--- src/rtl/layer_ram_sequencer_pkg.sv ---
// Shared definitions for the layer RAM sequencer: widths, layer tables,
// FSM encoding and address helpers.
package nn_pkg;

  localparam int unsigned DATA_W = 8;
  localparam int unsigned FRAC_W = 4;
  localparam int unsigned ACC_W  = 20;
  localparam int unsigned ADDR_W = 8;
  localparam int unsigned CNT_W  = 8;

  typedef logic [1:0]        layer_t;
  typedef logic [CNT_W-1:0]  cnt_t;
  typedef logic [ADDR_W-1:0] addr_t;
  typedef logic [DATA_W-1:0] data_t;

  typedef enum logic [2:0] {
    ST_IDLE,
    ST_FETCH,
    ST_DRAIN,
    ST_WRITE,
    ST_FIN
  } state_t;

  // One activation write beat (address + result)
  typedef struct packed {
    addr_t addr;
    data_t data;
  } y_wr_t;

  // Inputs per neuron for each layer
  function automatic cnt_t n_in(input layer_t l);
    case (l)
      2'd0:    return CNT_W'(2);
      2'd1:    return CNT_W'(2);
      2'd2:    return CNT_W'(3);
      default: return CNT_W'(2);
    endcase
  endfunction

  // Neurons per layer; layer 3 is empty
  function automatic cnt_t n_out(input layer_t l);
    case (l)
      2'd0:    return CNT_W'(2);
      2'd1:    return CNT_W'(3);
      2'd2:    return CNT_W'(2);
      default: return CNT_W'(0);
    endcase
  endfunction

  // Weight region base per layer
  function automatic addr_t w_base(input layer_t l);
    case (l)
      2'd0:    return ADDR_W'(8'h00);
      2'd1:    return ADDR_W'(8'h10);
      2'd2:    return ADDR_W'(8'h20);
      default: return ADDR_W'(8'h30);
    endcase
  endfunction

  // Activation region base per layer; layer+1 wraps 3 -> 0
  function automatic addr_t x_base(input layer_t l);
    case (l)
      2'd0:    return ADDR_W'(8'h80);
      2'd1:    return ADDR_W'(8'h90);
      2'd2:    return ADDR_W'(8'hA0);
      default: return ADDR_W'(8'hB0);
    endcase
  endfunction

  // Weight address of element i of neuron n
  function automatic addr_t w_addr_f(input layer_t l, input cnt_t n, input cnt_t ni,
                                     input cnt_t i);
    return ADDR_W'(w_base(l) + n * ni + i);
  endfunction

  // Activation read address of element i
  function automatic addr_t x_addr_f(input layer_t l, input cnt_t i);
    return ADDR_W'(x_base(l) + i);
  endfunction

endpackage

--- src/rtl/layer_ram_sequencer_if.sv ---
// Controller / RAM bundle for the layer RAM sequencer.
// master: sequencer side. slave: controller + RAM side.
interface layer_ram_sequencer_if;
  import nn_pkg::*;

  logic   start;
  layer_t layer;
  logic   done;
  logic   busy;
  logic   w_rd;
  addr_t  w_addr;
  data_t  w_data;
  logic   x_rd;
  addr_t  x_addr;
  data_t  x_data;
  logic   y_we;
  addr_t  y_addr;
  data_t  y_data;

  modport master (
    input  start, layer, w_data, x_data,
    output done, busy, w_rd, w_addr, x_rd, x_addr, y_we, y_addr, y_data
  );

  modport slave (
    output start, layer, w_data, x_data,
    input  done, busy, w_rd, w_addr, x_rd, x_addr, y_we, y_addr, y_data
  );

endinterface

--- src/rtl/layer_ram_sequencer_mac.sv ---
// mac_unit: signed Q-format multiply, arithmetic shift, accumulate with
// clear-on-first, and output saturation. RELU_EN clamps negatives to 0.
module mac_unit
  import nn_pkg::*;
(
  input  logic  clk,
  input  logic  rst_n,
  input  logic  i_rd,
  input  logic  i_rd_first,
  input  data_t i_w,
  input  data_t i_x,
  output data_t o_y_c
);

  localparam int unsigned PROD_W = 2 * DATA_W;
  localparam logic signed [ACC_W-1:0] SAT_MAX = ACC_W'((2 ** (DATA_W - 1)) - 1);
  localparam logic signed [ACC_W-1:0] SAT_MIN = ACC_W'(-(2 ** (DATA_W - 1)));

  logic                     r_vld;
  logic                     r_first;
  logic signed [ACC_W-1:0]  r_acc;
  logic signed [PROD_W-1:0] w_w_s;
  logic signed [PROD_W-1:0] w_x_s;
  logic signed [PROD_W-1:0] w_prod;
  logic signed [PROD_W-1:0] w_prod_sh;
  logic signed [ACC_W-1:0]  w_prod_ext;
  logic signed [ACC_W-1:0]  w_acc_nxt;

  assign w_w_s      = {{DATA_W{i_w[DATA_W-1]}}, i_w};
  assign w_x_s      = {{DATA_W{i_x[DATA_W-1]}}, i_x};
  assign w_prod     = w_w_s * w_x_s;
  assign w_prod_sh  = w_prod >>> FRAC_W;
  assign w_prod_ext = {{(ACC_W - PROD_W){w_prod_sh[PROD_W-1]}}, w_prod_sh};

  // Next accumulator: RAM data is valid the cycle after a read strobe
  always_comb begin
    w_acc_nxt = r_acc;
    if (r_vld) begin
      w_acc_nxt = r_first ? w_prod_ext : r_acc + w_prod_ext;
    end
  end

  // Saturate the next accumulator value so the result can be registered
  // on the same edge that absorbs the last product
  always_comb begin
    o_y_c = w_acc_nxt[DATA_W-1:0];
    if (w_acc_nxt > SAT_MAX) begin
      o_y_c = {1'b0, {(DATA_W - 1){1'b1}}};
    end else if (w_acc_nxt < SAT_MIN) begin
      o_y_c = {1'b1, {(DATA_W - 1){1'b0}}};
    end
`ifdef RELU_EN
    if (o_y_c[DATA_W-1]) begin
      o_y_c = '0;
    end
`endif
  end

  // Read-return pipeline and accumulator
  always_ff @(posedge clk or negedge rst_n) begin
    if (!rst_n) begin
      r_vld   <= 1'b0;
      r_first <= 1'b0;
      r_acc   <= '0;
    end else begin
      r_vld   <= i_rd;
      r_first <= i_rd_first;
      r_acc   <= w_acc_nxt;
    end
  end

endmodule

--- src/rtl/layer_ram_sequencer.sv ---
// layer_ram_sequencer: per-layer engine. Streams weights/activations for
// each neuron, writes the saturated MAC result to the next layer's input
// region, then pulses done. Optional macro RELU_EN (see mac_unit).
module layer_ram_sequencer
  import nn_pkg::*;
(
  input  logic                   clk,
  input  logic                   reset,
  layer_ram_sequencer_if.master  bus
);

  state_t r_state;
  layer_t r_layer;
  cnt_t   r_n;
  cnt_t   r_i;
  cnt_t   r_ni;
  cnt_t   r_no;
  data_t  w_y_c;
  logic   w_rd_first;

  // r_i indexes the read currently on the bus
  assign w_rd_first = bus.w_rd && (r_i == '0);

  mac_unit u_mac (
    .clk        (clk),
    .rst_n      (reset),
    .i_rd       (bus.w_rd),
    .i_rd_first (w_rd_first),
    .i_w        (bus.w_data),
    .i_x        (bus.x_data),
    .o_y_c      (w_y_c)
  );

  // Sequencing FSM; outputs are registered for the state being entered
  always_ff @(posedge clk or negedge reset) begin
    if (!reset) begin
      r_state    <= ST_IDLE;
      r_layer    <= '0;
      r_n        <= '0;
      r_i        <= '0;
      r_ni       <= '0;
      r_no       <= '0;
      bus.done   <= 1'b0;
      bus.busy   <= 1'b0;
      bus.w_rd   <= 1'b0;
      bus.w_addr <= '0;
      bus.x_rd   <= 1'b0;
      bus.x_addr <= '0;
      bus.y_we   <= 1'b0;
      bus.y_addr <= '0;
      bus.y_data <= '0;
    end else begin
      bus.done <= 1'b0;
      bus.w_rd <= 1'b0;
      bus.x_rd <= 1'b0;
      bus.y_we <= 1'b0;
      case (r_state)
        ST_IDLE: begin
          if (bus.start) begin
            r_layer  <= bus.layer;
            r_ni     <= n_in(bus.layer);
            r_no     <= n_out(bus.layer);
            r_n      <= '0;
            r_i      <= '0;
            bus.busy <= 1'b1;
            if (n_in(bus.layer) == '0 || n_out(bus.layer) == '0) begin
              r_state  <= ST_FIN;
              bus.done <= 1'b1;
            end else begin
              r_state    <= ST_FETCH;
              bus.w_rd   <= 1'b1;
              bus.x_rd   <= 1'b1;
              bus.w_addr <= w_addr_f(bus.layer, '0, n_in(bus.layer), '0);
              bus.x_addr <= x_addr_f(bus.layer, '0);
            end
          end
        end
        ST_FETCH: begin
          if (r_i == r_ni - CNT_W'(1)) begin
            r_state <= ST_DRAIN;
          end else begin
            r_i        <= r_i + CNT_W'(1);
            bus.w_rd   <= 1'b1;
            bus.x_rd   <= 1'b1;
            bus.w_addr <= w_addr_f(r_layer, r_n, r_ni, r_i + CNT_W'(1));
            bus.x_addr <= x_addr_f(r_layer, r_i + CNT_W'(1));
          end
        end
        ST_DRAIN: begin
          r_state    <= ST_WRITE;
          bus.y_we   <= 1'b1;
          bus.y_addr <= ADDR_W'(x_base(layer_t'(r_layer + 2'd1)) + r_n);
          bus.y_data <= w_y_c;
        end
        ST_WRITE: begin
          r_n <= r_n + CNT_W'(1);
          r_i <= '0;
          if (r_n == r_no - CNT_W'(1)) begin
            r_state  <= ST_FIN;
            bus.done <= 1'b1;
          end else begin
            r_state    <= ST_FETCH;
            bus.w_rd   <= 1'b1;
            bus.x_rd   <= 1'b1;
            bus.w_addr <= w_addr_f(r_layer, r_n + CNT_W'(1), r_ni, '0);
            bus.x_addr <= x_addr_f(r_layer, '0);
          end
        end
        ST_FIN: begin
          r_state  <= ST_IDLE;
          bus.busy <= 1'b0;
        end
        default: begin
          r_state <= ST_IDLE;
        end
      endcase
    end
  end

endmodule

--- src/flat_wrapper.sv ---
// flat-port wrapper written by rule: the top's interface ports become plain ports
module layer_ram_sequencer_flat import nn_pkg::*;
  (clk, reset, bus_start, bus_layer, bus_w_data, bus_x_data, bus_done, bus_busy, bus_w_rd, bus_w_addr, bus_x_rd, bus_x_addr, bus_y_we, bus_y_addr, bus_y_data);
  layer_ram_sequencer_if bus_i ();
  input  logic clk;
  input  logic reset;
  input wire logic [$bits(bus_i.start)-1:0] bus_start;
  input wire logic [$bits(bus_i.layer)-1:0] bus_layer;
  input wire logic [$bits(bus_i.w_data)-1:0] bus_w_data;
  input wire logic [$bits(bus_i.x_data)-1:0] bus_x_data;
  output wire logic [$bits(bus_i.done)-1:0] bus_done;
  output wire logic [$bits(bus_i.busy)-1:0] bus_busy;
  output wire logic [$bits(bus_i.w_rd)-1:0] bus_w_rd;
  output wire logic [$bits(bus_i.w_addr)-1:0] bus_w_addr;
  output wire logic [$bits(bus_i.x_rd)-1:0] bus_x_rd;
  output wire logic [$bits(bus_i.x_addr)-1:0] bus_x_addr;
  output wire logic [$bits(bus_i.y_we)-1:0] bus_y_we;
  output wire logic [$bits(bus_i.y_addr)-1:0] bus_y_addr;
  output wire logic [$bits(bus_i.y_data)-1:0] bus_y_data;
  assign bus_i.start = bus_start;
  assign bus_i.layer = bus_layer;
  assign bus_i.w_data = bus_w_data;
  assign bus_i.x_data = bus_x_data;
  assign bus_done = bus_i.done;
  assign bus_busy = bus_i.busy;
  assign bus_w_rd = bus_i.w_rd;
  assign bus_w_addr = bus_i.w_addr;
  assign bus_x_rd = bus_i.x_rd;
  assign bus_x_addr = bus_i.x_addr;
  assign bus_y_we = bus_i.y_we;
  assign bus_y_addr = bus_i.y_addr;
  assign bus_y_data = bus_i.y_data;
  layer_ram_sequencer u_core (.clk(clk), .reset(reset), .bus(bus_i));
endmodule
--- config.mk ---
export PLATFORM = asap7
export DESIGN_NAME = layer_ram_sequencer_flat
export DESIGN_NICKNAME = d
export VERILOG_FILES = /design/src/rtl/layer_ram_sequencer_pkg.sv /design/src/rtl/layer_ram_sequencer_if.sv /design/src/rtl/layer_ram_sequencer_mac.sv /design/src/rtl/layer_ram_sequencer.sv /design/src/flat_wrapper.sv
export SDC_FILE = /design/constraint.sdc
export NUM_CORES = 1
export LEC_CHECK = 0
export BUFFER_PORTS_ARGS = -buffer_cell BUFx2_ASAP7_75t_R
export CELL_PAD_IN_SITES_DETAIL_PLACEMENT = 1
export CELL_PAD_IN_SITES_GLOBAL_PLACEMENT = 2
export CORE_MARGIN = 1
export CORE_UTILIZATION = 38
export CORNER = TC
export DETAILED_ROUTE_END_ITERATION = 8
export GPL_TIMING_DRIVEN = 0
export PLACE_DENSITY_LB_ADDON = 0.1
export SYNTH_ARGS = -nofsm -noshare
export SYNTH_HDL_FRONTEND = slang
export SYNTH_HIERARCHICAL = 1
export SYNTH_MINIMUM_KEEP_SIZE = 0
export SYNTH_SLANG_ARGS = --single-unit
--- constraint.sdc ---
# times in ps, capacitances in fF
create_clock -name clk -period 1030 [get_ports clk]
set_input_delay 154.5 -clock clk [delete_from_list [all_inputs] [get_ports clk]]
set_output_delay 154.5 -clock clk [all_outputs]
set_load 0.5 [all_outputs]
* Word level (Yosys, flattened, before mapping)
Index checks and enable logic that the tools add are counted.
Storage, ports and cells: register bits after elaboration 95, output and inout bits 37, logic and storage cells 122
Operators by class: add/subtract/negate cells 11, multiply operators 3, $lt $le $gt $ge 2, equality and inequality tests 17, mux-type cells 53, reductions and logical operators 19
Operators with widths (number):
- 8-bit 2-to-1 mux | 23
- 6-bit case mux with 3 select lines | 5
- 8-bit case mux with 3 select lines | 3
- 8-bit adder | 5
- 20-bit 2-to-1 mux | 2
- 8-bit logical NOT | 3
- 20-bit by 12-bit adder with 20-bit output | 1
- 20-bit by 8-bit > comparator with 1-bit output (second input constant) | 1
- 20-bit by 8-bit less-than comparator with 1-bit output (second input constant) | 1
- 8-bit by 1-bit adder with 8-bit output (second input constant) | 2
- 8-bit equality test | 2
- 8-bit by 8-bit multiplier with 16-bit output | 1
- 8-bit by 8-bit multiplier with 8-bit output | 2
- 8-bit case mux with 2 select lines | 1
- 8-bit by 1-bit subtractor with 8-bit output (second input constant) | 2
- 3-bit 2-to-1 mux | 4
- 3-bit case mux with 4 select lines | 1
- 1-bit 2-to-1 mux | 10
- 2-bit != test (second input constant) | 4
- 2-bit AND reduction | 4
- 2-bit by 1-bit equality test with 1-bit output (second input constant) | 3
- 2-bit equality test (second input constant) | 3
- 3-bit by 2-bit equality test with 1-bit output (second input constant) | 2
- 2-bit logical NOT | 3
- 15 further kinds | 17

* Depth between registers and ports, before layout
Gate-level depths: netlist of the first run.
word-level depth 10, mapped depth 31, gate-level depth less buffers 27

* By module
The synthesis of the first run kept the hierarchy.
By module, submodules not included:
- mac_unit | times used 1, cells each 677, area an instance 78.542 um2
- layer_ram_sequencer | times used 1, cells each 546, area an instance 71.865 um2

* Worst setup path after synthesis of the first run
Ideal clock, no wire load.
path type in2reg, start input bus_x_data[0], end register u_core/bus.y_data[5] (netlist name), data arrival time 1119.1 ps, data required time 1021.5 ps, path slack -97.7 ps, stages on the path 30, cells stage by stage BUFx2 > AND2x2 > XNOR2x2 > FAx1 > XNOR2x2 > FAx1 > AND2x2 > FAx1 > INVx1 > FAx1 > INVx1 > FAx1 > FAx1 > NAND2x1 > OA31x2 > AO22x1 > AO221x1 > AO32x1 > BUFx6f > AO21x1 > AO21x1 > AO221x1 > BUFx3 > OR5x1 > OR5x1 > OR5x1 > BUFx6f > AO221x2 > AND2x2 > AO21x1
On the way: word-level cells in the longest chain between the ends 7, elaborated cells between the ends (all ways) 8
Ends and longest elaborated chain:
- start, declared | RTL line flat_wrapper.sv:10 | input wire logic [$bits(bus_i.x_data)-1:0] bus_x_data;
- 8-bit by 8-bit multiplier with 16-bit output * | RTL line layer_ram_sequencer_mac.sv:31 | assign w_prod = w_w_s * w_x_s;
- 20-bit by 12-bit adder with 20-bit output | RTL line layer_ram_sequencer_mac.sv:39 | w_acc_nxt = r_first ? w_prod_ext : r_acc + w_prod_ext;
- 20-bit 2-to-1 mux * | RTL line layer_ram_sequencer_mac.sv:39
- 20-bit 2-to-1 mux * | RTL line layer_ram_sequencer_mac.sv:38 | if (r_vld) begin
- via u_core.u_mac.w_acc_nxt[10] | RTL line layer_ram_sequencer_mac.sv:27 | logic signed [ACC_W-1:0] w_acc_nxt;
- 20-bit by 8-bit less-than comparator with 1-bit output | RTL line layer_ram_sequencer_mac.sv:49 | end else if (w_acc_nxt < SAT_MIN) begin
- 8-bit 2-to-1 mux | RTL line layer_ram_sequencer_mac.sv:49
- 8-bit 2-to-1 mux * | RTL line layer_ram_sequencer_mac.sv:47 | if (w_acc_nxt > SAT_MAX) begin
- via u_core.w_y_c[5] | RTL line layer_ram_sequencer.sv:18 | data_t w_y_c;
The timed path passes the listed nets; every way through them passes the cells marked *. A chain may end at the register's enable or synchronous reset.

* Final worst setup path of the first run
start input bus_x_data[1], end register u_core/bus.y_data[0] (netlist name)
On the way: word-level cells in the longest chain between the ends 7, elaborated cells between the ends (all ways) 8
Ends and longest elaborated chain (RTL line):
- 8-bit by 8-bit multiplier with 16-bit output * | layer_ram_sequencer_mac.sv:31
- 20-bit by 12-bit adder with 20-bit output | layer_ram_sequencer_mac.sv:39
- 20-bit 2-to-1 mux * | layer_ram_sequencer_mac.sv:39
- 20-bit 2-to-1 mux * | layer_ram_sequencer_mac.sv:38
- via u_core.u_mac.w_acc_nxt[14] | layer_ram_sequencer_mac.sv:27
- 20-bit by 8-bit less-than comparator with 1-bit output | layer_ram_sequencer_mac.sv:49
- 8-bit 2-to-1 mux | layer_ram_sequencer_mac.sv:49
- 8-bit 2-to-1 mux * | layer_ram_sequencer_mac.sv:47
- via u_core.w_y_c[0] | layer_ram_sequencer.sv:18
Marked as above.

==> summary.md, run 1 <==
| Metric | Value |
|---|---|
| Outcome | finished, violations left |
| Failing checks | negative setup slack |
| Highest-delay cell along the critical path | FAx1 |
| Count of final setup violators | 7 |
| Worst Path Max Fanout | 7 |
| M4 Usage GRT | 0.0178 |
| Combinational power share | 0.855 |
| Area growth from synthesis to layout | 12.7% |
| Pwr Total | 0.00117 W |
| Fin area | between 150 and 200 sq um |
| Pleak | 149 nW |
| Routed len/inst | 2.35 microns |
| CTS tree | built |
| WL M3 | approximately 1700 microns |
| Vias per cell | approximately 7.3 |
| Worst setup path class | in -> reg |
| GR Overflow Total | 0 |
| M2 Track Usage GR | 0.247 |
| Post-route antenna net violation count | 0 |
| Mean post-synth cell area | 0.123 sq um |
| First-pass GRT wire length | about 5700 microns |
| Crit end category | flip-flop |
| Final hold violations | 0 |
| Via count | 11289 |
| Antenna cells | 0 |
| WL M4 | 203 microns |
| Initial core utilization | 0.385 |
| Tcrit/Tclk final | 1.04 |
| # clock sinks | 83 |
| Clk pwr share | 0.053 |
| Switching Share | 0.463 |
| Worst hold path class | reg -> reg |
| Post-layout minimum cycle time | 1073 ps |
| P per Cell Area | between 6000 and 7000 nW/um^2 |
| Wl on M2 | about 1700 microns |
| VDD IR max | 2.85 mV |
| Worst-path clk slew | 30 ps |
| Worst slew pin tran | 185 ps |
| Die Width | 21.9 microns |
| CP required | approximately 1100 ps |
| # H-tree levels | 3 |
| YS warnings | 34 |
| Async set-or-reset flop fraction in the synthesized netlist | 1.00 |
| Post-route setup slack | -42.9 ps |
| Port Buf Inserts | 48 |
| Clock skew | about 5.8 ps |
| CTS Buf Count | 9 |
| Placed cell area | 163 sq um |
| Max incr delay on CP | 63 ps |
| Initial DRC count | 336 |
| Post-Syn Instances | 1223 |
| Reg power frac | 0.092 |
| Post-route core utilization | 0.434 |
| Pint | 0.000626 W |
| Max-cap violation count | 0 |
| Critical path launch point type | input pin |
| DRT Pass-1 Iters | 4 |
| Synth unique cells | 50 |
| Row count | 73 |
| Final number of max-transition violations | 0 |
| Clock tree buffer depth | 2 |
| Vias in the first global route | ~10000 |
| Largest net degree at the start of global routing | 44 |
| Synth Register Bits | 83 |
| Dpl hpwl | 2900 microns |
| Tot GR Track Use | 0.0933 |
| Worst-Skew Late Latency | 72 ps |
| Fill cell count | 2630 |
| Num ports | 58 |
| Die Ht | 21.9 microns |
| Sw Pwr | 0.000541 W |
| DR DRC count | 0 |
| GP Congestion | between 0.5 and 0.6 |
| Mapped cell area | 150 sq um |
| RSZ-0062 raised after global routing | yes |
| Final #Nets | approximately 1500 |
| Slew headroom | 0.422 |
| Die footprint | 479 sq um |
| Top FF cell, synth | DFFASRHQNx1 |
| GRT M3 Usage | 0.176 |
| Detailed-route wire length | 3640 microns |
| Top cell by count, worst path | FAx1 |
| Share of layout cells above drive strength 1 | 0.402 |
| Fmax | 932 MHz |
| Crit path DAT | approximately 1100 ps |
| CTS Root Cell | BUFx4 |
| Register area share after synthesis | 0.209 |
| Core area | 391 sq um |
| GRT busiest layer | M2 |
cells in the mapped netlist, types with 6 or more instances:
| library cell | count | area, sq um |
|---|---|---|
| XOR2x2 | 28 | 4.49 |
| NAND3x1 | 9 | 1.44 |
| AOI211x1 | 6 | 1.05 |
| OA211x2 | 30 | 3.50 |
| BUFx2 | 69 | 5.03 |
| OAI21x1 | 29 | 3.38 |
| OA21x2 | 60 | 6.12 |
| OR2x2 | 34 | 2.97 |
| AND3x1 | 40 | 3.50 |
| AO211x2 | 10 | 2.33 |
| AND4x1 | 24 | 2.45 |
| OAI22x1 | 8 | 1.17 |
| FAx1 | 63 | 12.9 |
| AO21x1 | 71 | 6.21 |
| AO32x1 | 7 | 0.816 |
| AOI21x1 | 18 | 2.10 |
| OR3x1 | 53 | 4.64 |
| NOR2x1 | 31 | 2.71 |
| BUFx3 | 8 | 0.700 |
| NAND2x1 | 73 | 6.39 |
| AND5x1 | 10 | 1.17 |
| XNOR2x1 | 7 | 1.22 |
| DFFASRHQNx1 | 83 | 31.5 |
| AOI22x1 | 6 | 0.875 |
| AO221x1 | 13 | 1.90 |
| OR4x1 | 18 | 1.84 |
| AND2x2 | 107 | 9.36 |
| OA22x2 | 8 | 1.17 |
| MAJx2 | 20 | 2.62 |
| INVx1 | 166 | 7.26 |
| XNOR2x2 | 57 | 9.14 |
| BUFx6f | 7 | 1.02 |
| AO22x1 | 14 | 1.84 |
timing repair:
item / 4_1_cts / 5_1_grt
endpoints found under the hold margin: 0 / 0
gates resized for setup: 17 / 6
setup endpoints to repair: 8 / 8
hold buffers: 0 / 0
setup buffers: 27 / 12
pin swaps: 28 / 22
layout by cell type (no fill, tap or decap), types with 7 or more instances in the layout:
cell type and count:
OR3x1 52, AO211x2 10, NAND2x1 72, OAI22x1 8
NOR2x1 31, BUFx6f 14, AND4x1 24, AND3x1 39
OR4x1 18, AND2x2 104, BUFx3 45, OR2x2 34
AO21x1 71, OAI21x1 29, NAND3x1 9, BUFx4 9
BUFx2 102, MAJx2 20, AO32x1 7, AND5x1 10
XNOR2x1 7, AO221x1 13, OA21x2 60, DFFASRHQNx1 83
INVx1 166, OA211x2 30, XOR2x2 28, AOI21x1 18
FAx1 63, OA22x2 8, AO22x1 13, XNOR2x2 57
TIEHIx1 83
critical path, delay by kind of cell:
| family | cells | cell delay [ps] |
|---|---|---|
| adders and majority gates | 6 | 290 |
| AOI/OAI and AO/OA | 9 | 261 |
| and+or+nand+nor | 6 | 192 |
| buffers and inverters | 7 | 152 |
| xor gates and xnor gates | 2 | 84 |
per-layer routing:
layer  part of all wire  up-vias
M1                    -     4260
M2                 0.47     6620
M3                 0.46      383
M4                0.056       26
M5               0.0096        0
M6                    0        0
M7                    0        -
cells by family after synthesis:
family	synth area share
fa+ha+maj	0.103
simple gates	0.254
other cells	0.000582
xor+xnor	0.0988
buf+inv	0.0955
flops	0.209
compound gates	0.239
power by group through the flow:
stage | logic (W) | clock network [W] | registers [W]
CTS | 0.000987 | 0.0000638 | 0.000108
floorplan | 0.000855 | 0 | 0.000109
finish | 0.000997 | 0.0000620 | 0.000108
global route | 0.00105 | 0.0000667 | 0.000109
global placement | 0.000942 | 0 | 0.000110
detailed placement | 0.000950 | 0 | 0.000110
stage by stage:
stage	setup WS (ps)	hold slack (ps)	TNS [ps]	std cells
after floorplan	-77.3	52.5	-477	1304
after global placement	-205	57.3	-1560	1498
after detailed placement	-212	57.5	-1644	1500
after CTS	-38.2	55.2	-194	1541
after global routing	-73.9	56.8	-447	1551
final	-42.9	54.3	-230	1551
final cells by class:
class	count	area, sq um	share of cell area
plain buffers	81	7.49	0.0442
clock buffers	9	0.919	0.00542
clock inverters	7	1.14	0.00671
inverters	167	7.35	0.0434
multi-input cells	886	105	0.619
flip-flops and latches	83	31.5	0.186
well taps	146	4.26	0.0251
tie cells	83	3.63	0.0214
repair buffers	89	8.37	0.0494
flip-flops by register name, indices dropped and copies added (netlist names):
register              count
u_core/r_ni               2
u_core/r_n                8
u_core/u_mac/r_acc       20
u_core/bus.x_addr         8
u_core/bus.w_addr         8
u_core/bus.done           1
u_core/bus.y_addr         8
u_core/r_state            3
u_core/bus.busy           1
u_core/bus.y_we           1
u_core/r_no               2
u_core/bus.y_data         8
u_core/bus.x_rd           1
u_core/r_i                8
u_core/r_layer            2
u_core/u_mac/r_first      1
u_core/u_mac/r_vld        1
worst paths after layout:
path / slack, ps / cells past startpoint / start / to
hold reg to reg: 54 / 1 / u_core/bus.x_rd / u_core/u_mac/r_vld
setup reg to reg: 316 / 20 / u_core/u_mac/r_acc[0] / u_core/bus.y_data[0]
setup / recovery: -43 / 30 / bus_x_data[1] / u_core/bus.y_data[0]
min in group asynchronous: 86 / 1 / reset / u_core/bus.y_addr[7]
hold / removal: 54 / 1 / u_core/bus.x_rd / u_core/u_mac/r_vld
max in group asynchronous: 829 / 3 / reset / u_core/r_no[0]
(Power assumes the default switching activity.)
==> run 2, diff against run 1 <==
Settings changed: ABC_AREA set to 1, CORE_UTILIZATION 38 to 37.
==> run 2 against run 1 <==
Against the previous run: the run now ends clean; global-route usage shrank 0.95 points; final cell count shrank 0.90%; sequential share of layout area is 0.85 points higher; hold slack better by 3.7 ps; non-clock buffer count down 58; sequential cell count did not move; clock skew increased by 0.58 ps; first-iteration DRC count is 43% lower; maximum frequency is 9.6% higher; largest cell class unchanged; largest power group unchanged.
==> summary.md, run 2 <==
| Metric | Value |
|---|---|
| Initial core utilization | 0.374 (-0.0106) |
| Final number of max-transition violations | 0 (unchanged) |
| Tot GR Track Use | 0.0838 (-0.00954) |
| Setup TNS | 0 ps (+230 ps) |
| Synth Register Bits | 83 (unchanged) |
| Worst hold path class | reg -> reg |
| First-pass GRT wire length | 5190 microns (-9.1%) |
| Crit path DAT | 1029 ps (-112 ps) |
| Via count | 9992 (-11%) |
| Fmax | 1020 MHz (+9.6%) |
| Post-Syn Instances | 1228 (+0.41%) |
| Highest-delay cell along the critical path | FAx1 |
| Commonest non-fill, non-tap cells in the layout | INVx1, NAND2x1, NOR2x1, DFFASRHQNx1, TIEHIx1 |
| Worst R2R Setup Slack | 375 ps (+59 ps) |
| Die footprint | 479 sq um (-0.11%) |
| Worst flop-to-flop path startpoint | u_core/r_i[0] |
| Dpl hpwl | 2670 microns (-7.8%) |
| Vias in the first global route | 10108 (-3.4%) |
| Detailed-route wire length | 3210 microns (-12%) |
| GP Congestion | 0.544 (-3.8%) |
| Die Width | 21.9 microns (about the same) |
| Final #Nets | 1470 (-0.94%) |
| Routed len/inst | 2.09 microns (-11%) |
| Clock tree buffer depth | 2 (unchanged) |
| Initial DRC count | 190 (-43%) |
| # H-tree levels | 3 (unchanged) |
| Hold endpoint | u_core/u_mac/r_vld |
| CP required | 1080 ps (-17 ps) |
| HP Start | u_core/bus.x_rd |
| Fin cells | 1537 (-0.90%) |
| Clock skew | 6.35 ps (+0.578 ps) |
| Num ports | 58 (unchanged) |
| Largest net degree at the start of global routing | 43 (-2.3%) |
| Max-cap violation count | 0 (unchanged) |
| # clock sinks | 83 (unchanged) |
| Hold path depth | 1 (unchanged) |
| Mapped cell area | 146 sq um (-2.8%) |
| Post-layout minimum cycle time | 979 ps (-94.2 ps) |
| Post-synth top area share | 0.215 (+0.00592) |
| RSZ-0062 raised after global routing | no |
| Crit end category | flip-flop |
| Post-route core utilization | 0.415 (-0.0189) |
| Commonest non-fill, non-tap cell in the layout | INVx1 |
| Most frequent cell after synthesis | INVx1 |
| Vias per cell | 6.50 (-11%) |
| Top cell by count, worst path | FAx1 |
| RR Endpoint | u_core/bus.w_addr[5] |
| Post-route setup slack | 51.2 ps (+94.2 ps) |
| P per Cell Area | 7380 nW/um^2 (+7.2%) |
| Slew headroom | 0.672 (+0.250) |
| Final hold violations | 0 (unchanged) |
| Area growth from synthesis to layout | 10.8% |
| CTS Root Cell | BUFx4 |
| Pleak | 129 nW (-14%) |
| Synth area leaders | DFFASRHQNx1, FAx1, NAND2x1 |
| CTS Buf Count | 9 (unchanged) |
| Mean post-synth cell area | 0.119 sq um (-3.1%) |
| YS warnings | 34 (unchanged) |
| Worst-path clk slew | 29 ps (-2 ps) |
| Synth unique cells | 46 (-8.0%) |
| Antenna cells | 0 (unchanged) |
| Share of layout cells above drive strength 1 | 0.258 (-0.144) |
| Pwr Total | 0.00120 W (+2.5%) |
| VDD IR max | 3.04 mV (+6.7%) |
| Worst setup path class | in -> reg |
| Place WS | -103 ps (+109 ps) |
| Count of final setup violators | 0 (-7) |
| Async set-or-reset flop fraction in the synthesized netlist | 1.00 (unchanged) |
| Max reg flops | 20 (unchanged) |
| Top FF cell, synth | DFFASRHQNx1 |
| Register area share after synthesis | 0.215 (+0.00592) |
| Critical path launch point type | input pin |
| DR DRC count | 0 (unchanged) |
| Most frequent cells after synthesis | INVx1, NAND2x1, NOR2x1 |
| Max incr delay on CP | 66 ps (+3 ps) |
| CTS Hold Buffers Added | 0 (unchanged) |
| Biggest register | u_core/u_mac/r_acc |
| Dpl cells | 1505 (+0.33%) |
| Yosys top cell by area | DFFASRHQNx1 |
| Fill cell count | 2634 (+0.15%) |
| Reg2Reg Depth | 13 (-35%) |
| Core area | 391 sq um (unchanged) |
| Port Buf Inserts | 48 (unchanged) |
| Worst slew pin tran | 105 ps (-80.0 ps) |
| Worst-Skew Late Latency | 69 ps (-3 ps) |
| Row count | 73 (unchanged) |
| CTS tree | built |
| Tcrit/Tclk final | 0.950 (-0.0914) |
| DRT Pass-1 Iters | 4 (unchanged) |
| GR Overflow Total | 0 (unchanged) |
| Worst Path Max Fanout | 10 (+3) |
| Die Ht | 21.9 microns (about the same) |
| Outcome | finished clean |
| Post-route antenna net violation count | 0 (unchanged) |
==> run 2: cell count changes after synthesis, moves of 32 or more <==
cell	before	now
OAI21x1	29	70
NOR2x1	31	125
AOI21x1	18	77
OR3x1	53	7
XNOR2x2	57	15
AND2x2	107	75
OA21x2	60	14
BUFx2	69	26
NAND2x1	73	131
XOR2x2	28	70
INVx1	166	219
==> run 2: metrics by stage <==
stage / cell area (sq um) / hold slack, ps
after detailed placement: 158 / 59.8
after global routing: 162 / 60.3
after global placement: 158 / 58.9
after CTS: 161 / 59.2
after floorplan: 150 / 52.8
final: 162 / 58.1
==> run 2: layer usage <==
layer	vias up	global-route usage	wire length (microns)
M1	3904	-	-
M2	5795	0.192	1320
M3	237	0.187	1740
M4	56	0.0107	92
M5	0	0.0137	52
M6	0	0	0
M7	-	0	0
==> run 2: what timing repair did <==
action                     in CTS  in global routing
resized for setup               0                  2
pin swaps                       2                 12
setup buffers                   4                 12
setup endpoints to repair       7                  7
==> run 2: area by class of cell <==
| cell class | instances | area (sq um) | area share |
|---|---|---|---|
| clock inverters | 5 | 0.933 | 0.00576 |
| clock buffers | 11 | 1.30 | 0.00801 |
| repair buffers | 66 | 5.73 | 0.0353 |
| flip-flops and latches | 83 | 31.5 | 0.194 |
| plain buffers | 46 | 4.34 | 0.0268 |
| inverters | 241 | 10.9 | 0.0675 |
| multi-input cells | 856 | 99.5 | 0.614 |
| well taps | 146 | 4.26 | 0.0263 |
| tie cells | 83 | 3.63 | 0.0224 |
==> run 2: critical path, delay by kind of cell <==
kind	cells	cell delay [ps]
adder cells (fa/ha/maj)	6	270
AO/OA/AOI/OAI	8	213
buffers and inverters	7	161
AND/OR/NAND/NOR	8	158
XOR/XNOR	2	63
==> run 2: cell families after synthesis <==
family,after synthesis,synth area share
and+or+nand+nor,418,0.273
buffers and inverters,287,0.104
AOI/OAI and AO/OA,277,0.212
xor gates and xnor gates,94,0.104
DFF,83,0.215
adders and majority gates,67,0.0915
other,2,0.000598
==> run 2: worst max-delay path by stage <==
| stage | cells after the start | from | end |
|---|---|---|---|
| 2_1_floorplan | 33 | bus_w_data[1] | u_core/bus.y_data[0] |
| 3_3_place_gp | 32 | bus_x_data[3] | u_core/bus.y_data[6] |
| 3_5_place_dp | 32 | bus_x_data[3] | u_core/bus.y_data[6] |
| 4_1_cts | 35 | bus_x_data[3] | u_core/bus.y_data[6] |
| 5_1_grt | 31 | bus_x_data[3] | u_core/bus.y_data[5] |
| 6_report | 31 | bus_x_data[3] | u_core/bus.y_data[6] |
==> run 2: where the power goes <==
group / total [W] / switching, W / leakage (nW) / internal, W
registers: 0.000108 / 0.0000137 / 13.5 / 0.0000947
clock network: 0.0000648 / 0.0000386 / 2.25 / 0.0000262
logic: 0.00102 / 0.000626 / 113 / 0.000397
==> run 3, diff against run 2 <==
Settings changed: REMOVE_ABC_BUFFERS set to 1.
==> run 3 against run 2 <==
Against the previous run: via count fell by 0.64%; register-to-register slack worse by 35 ps; combinational power barely moved; non-clock buffer count down 34; maximum frequency is 0.40% lower; hold slack worse by 5.8 ps; sequential share of layout area is 0.46 points higher; critical path type unchanged; largest cell class unchanged.
==> summary.md, run 3 (synthesis gave the netlist of run 2 again) <==
| Metric | Value |
|---|---|
| Critical path launch point type | input pin |
| Vias in the first global route | 9958 (-1.5%) |
| Die Ht | 21.9 microns (unchanged) |
| Final number of max-transition violations | 0 (unchanged) |
| CTS tree | built |
| Num ports | 58 (unchanged) |
| Share of layout cells above drive strength 1 | 0.239 (-0.0186) |
| Register area | 31.5 sq um (unchanged) |
| Area growth from synthesis to layout | 8.28% |
| Antenna cells | 0 (unchanged) |
| Post-route antenna net violation count | 0 (unchanged) |
| Worst Path Max Fanout | 12 (+2) |
| Area of the multi-input gates | 99.5 sq um (unchanged) |
| Row count | 73 (unchanged) |
| CTS Buf Count | 9 (unchanged) |
| Tcrit/Tclk final | 0.954 (+0.00385) |
| CP required | 1081 ps (about the same) |
| CP startpoint | bus_x_data[3] |
| VDD IR max | 2.77 mV (-8.6%) |
| Commonest non-fill, non-tap cells in the layout | INVx1, NAND2x1, NOR2x1, DFFASRHQNx1, TIEHIx1 |
| # H-tree levels | 3 (unchanged) |
| Crit path DAT | 1034 ps (+5 ps) |
| Final #Nets | 1436 (-2.3%) |
| Fin area | 158 sq um (-2.3%) |
| Worst setup path class | in -> reg |
| Count of final setup violators | 0 (unchanged) |
| Highest-delay cell along the critical path | FAx1 |
| Worst slew pin tran | 275 ps (+170 ps) |
| Largest net degree at the start of global routing | 40 (-7.0%) |
| Fill cell count | 2608 (-0.99%) |
| Commonest non-fill, non-tap cell in the layout | INVx1 |
| Vias per cell | 6.61 (+1.6%) |
| Clock tree buffer depth | 2 (unchanged) |
| # clock sinks | 83 (unchanged) |
| Pleak | 123 nW (-4.9%) |
| First-pass GRT wire length | 5080 microns (-2.1%) |
| Placed cell area | 155 sq um (-2.3%) |
| Core area | 391 sq um (unchanged) |
| RSZ-0062 raised after global routing | no |
| Tot GR Track Use | 0.0825 (-0.00121) |
| Max reg flops | 20 (unchanged) |
| CTS Root Cell | BUFx4 |
| Worst hold path class | reg -> reg |
| DRT Pass-1 Iters | 4 (unchanged) |
| Max incr delay on CP | 63 ps (-3 ps) |
| Biggest register | u_core/u_mac/r_acc |
| Max-cap violation count | 0 (unchanged) |
| Worst-path clk slew | 29 ps (about the same) |
| Fmax | 1020 MHz (-0.40%) |
| Crit end category | flip-flop |
| GR Overflow Total | 0 (unchanged) |
| HP Start | u_core/bus.x_rd |
| Worst flop-to-flop path startpoint | u_core/r_ni[0] |
| Initial DRC count | 171 (-10%) |
| Die Width | 21.9 microns (unchanged) |
| Clock skew | 5.90 ps (-0.454 ps) |
| Worst-Skew Late Latency | 70 ps (about the same) |
| Die footprint | 479 sq um (unchanged) |
| GP Congestion | 0.542 (-0.46%) |
| Initial core utilization | 0.374 (unchanged) |
| Detailed-route wire length | 3140 microns (-2.2%) |
| Hold Slack | 52.3 ps (-5.77 ps) |
| Final hold violations | 0 (unchanged) |
| DR DRC count | 0 (unchanged) |
| Port Buf Inserts | 57 (+19%) |
| Via count | 9928 (-0.64%) |
| Post-layout minimum cycle time | 983 ps (+3.97 ps) |
| P per Cell Area | 7320 nW/um^2 (-0.78%) |
| Slew headroom | 0.141 (-0.530) |
| Dpl hpwl | 2550 microns (-4.4%) |
| Outcome | finished clean |
| Routed len/inst | 2.09 microns (about the same) |
==> run 3: cell count changes in the layout (fill, tap and decap cells not counted) <==
cell	previous run	this run
BUFx10	1	0
BUFx12f	1	0
BUFx2	73	56
BUFx3	24	18
BUFx4f	4	0
BUFx6f	8	2
CKINVDCx6p67	1	0
INVx5	1	3
==> run 3: cell type report <==
class / count / area share
clock inverters: 6 / 0.00497
tie cells: 83 / 0.0229
inverters: 241 / 0.0691
repair buffers: 78 / 0.0423
clock buffers: 10 / 0.00690
well taps: 146 / 0.0269
multi-input cells: 856 / 0.628
flip-flops and latches: 83 / 0.199
==> run 3: repair_timing <==
| action | 4_1_cts | 5_1_grt |
|---|---|---|
| hold buffers | 0 | 0 |
| setup buffers | 8 | 11 |
| resized for setup | 0 | 2 |
| endpoints found under the setup margin | 8 | 7 |
| pin swaps | 3 | 9 |
| endpoints found under the hold margin | 0 | 0 |
==> run 3: worst max-delay path: cells and delay by family <==
family                   cells  cell delay, ps
adder cells (fa/ha/maj)      4             175
AO/OA/AOI/OAI               10             282
buffers and inverters        7             146
AND/OR/NAND/NOR             10             198
XOR/XNOR                     2              69
==> run 3: where the power goes <==
group	internal, W	switching, W
clock network	0.0000225	0.0000394
registers	0.0000947	0.0000133
logic	0.000371	0.000619
==> run 3: layer usage <==
layer / routed length [microns] / GRT usage
M7: 0 / 0
M6: 0 / 0
M5: 56 / 0.0151
M4: 81 / 0.0124
M3: 1690 / 0.182
M2: 1310 / 0.188
==> run 3: worst paths after layout <==
kind,endpoint,slack [ps],depth (start not counted)
min in group asynchronous,u_core/u_mac/r_acc[18],79,1
worst max register to register,u_core/bus.w_addr[5],339,11
worst min-delay path,u_core/u_mac/r_vld,52,1
worst max-delay path,u_core/bus.y_data[1],47,33
worst min register to register,u_core/u_mac/r_vld,52,1
max in group asynchronous,u_core/r_i[2],832,3
==> run 3: metrics by stage <==
stage,cells,power (W),setup slack (ps),setup TNS (ps),utilization
6_report,1503,0.00116,47.3,0,0.405
5_1_grt,1503,0.00123,4.51,0,0.405
4_1_cts,1492,0.00116,1.75,0,0.403
3_5_place_dp,1468,0.00108,-157,-1430,0.396
3_3_place_gp,1466,0.00108,-159,-1486,0.394
2_1_floorplan,1263,0.000979,-8.87,-62.1,-
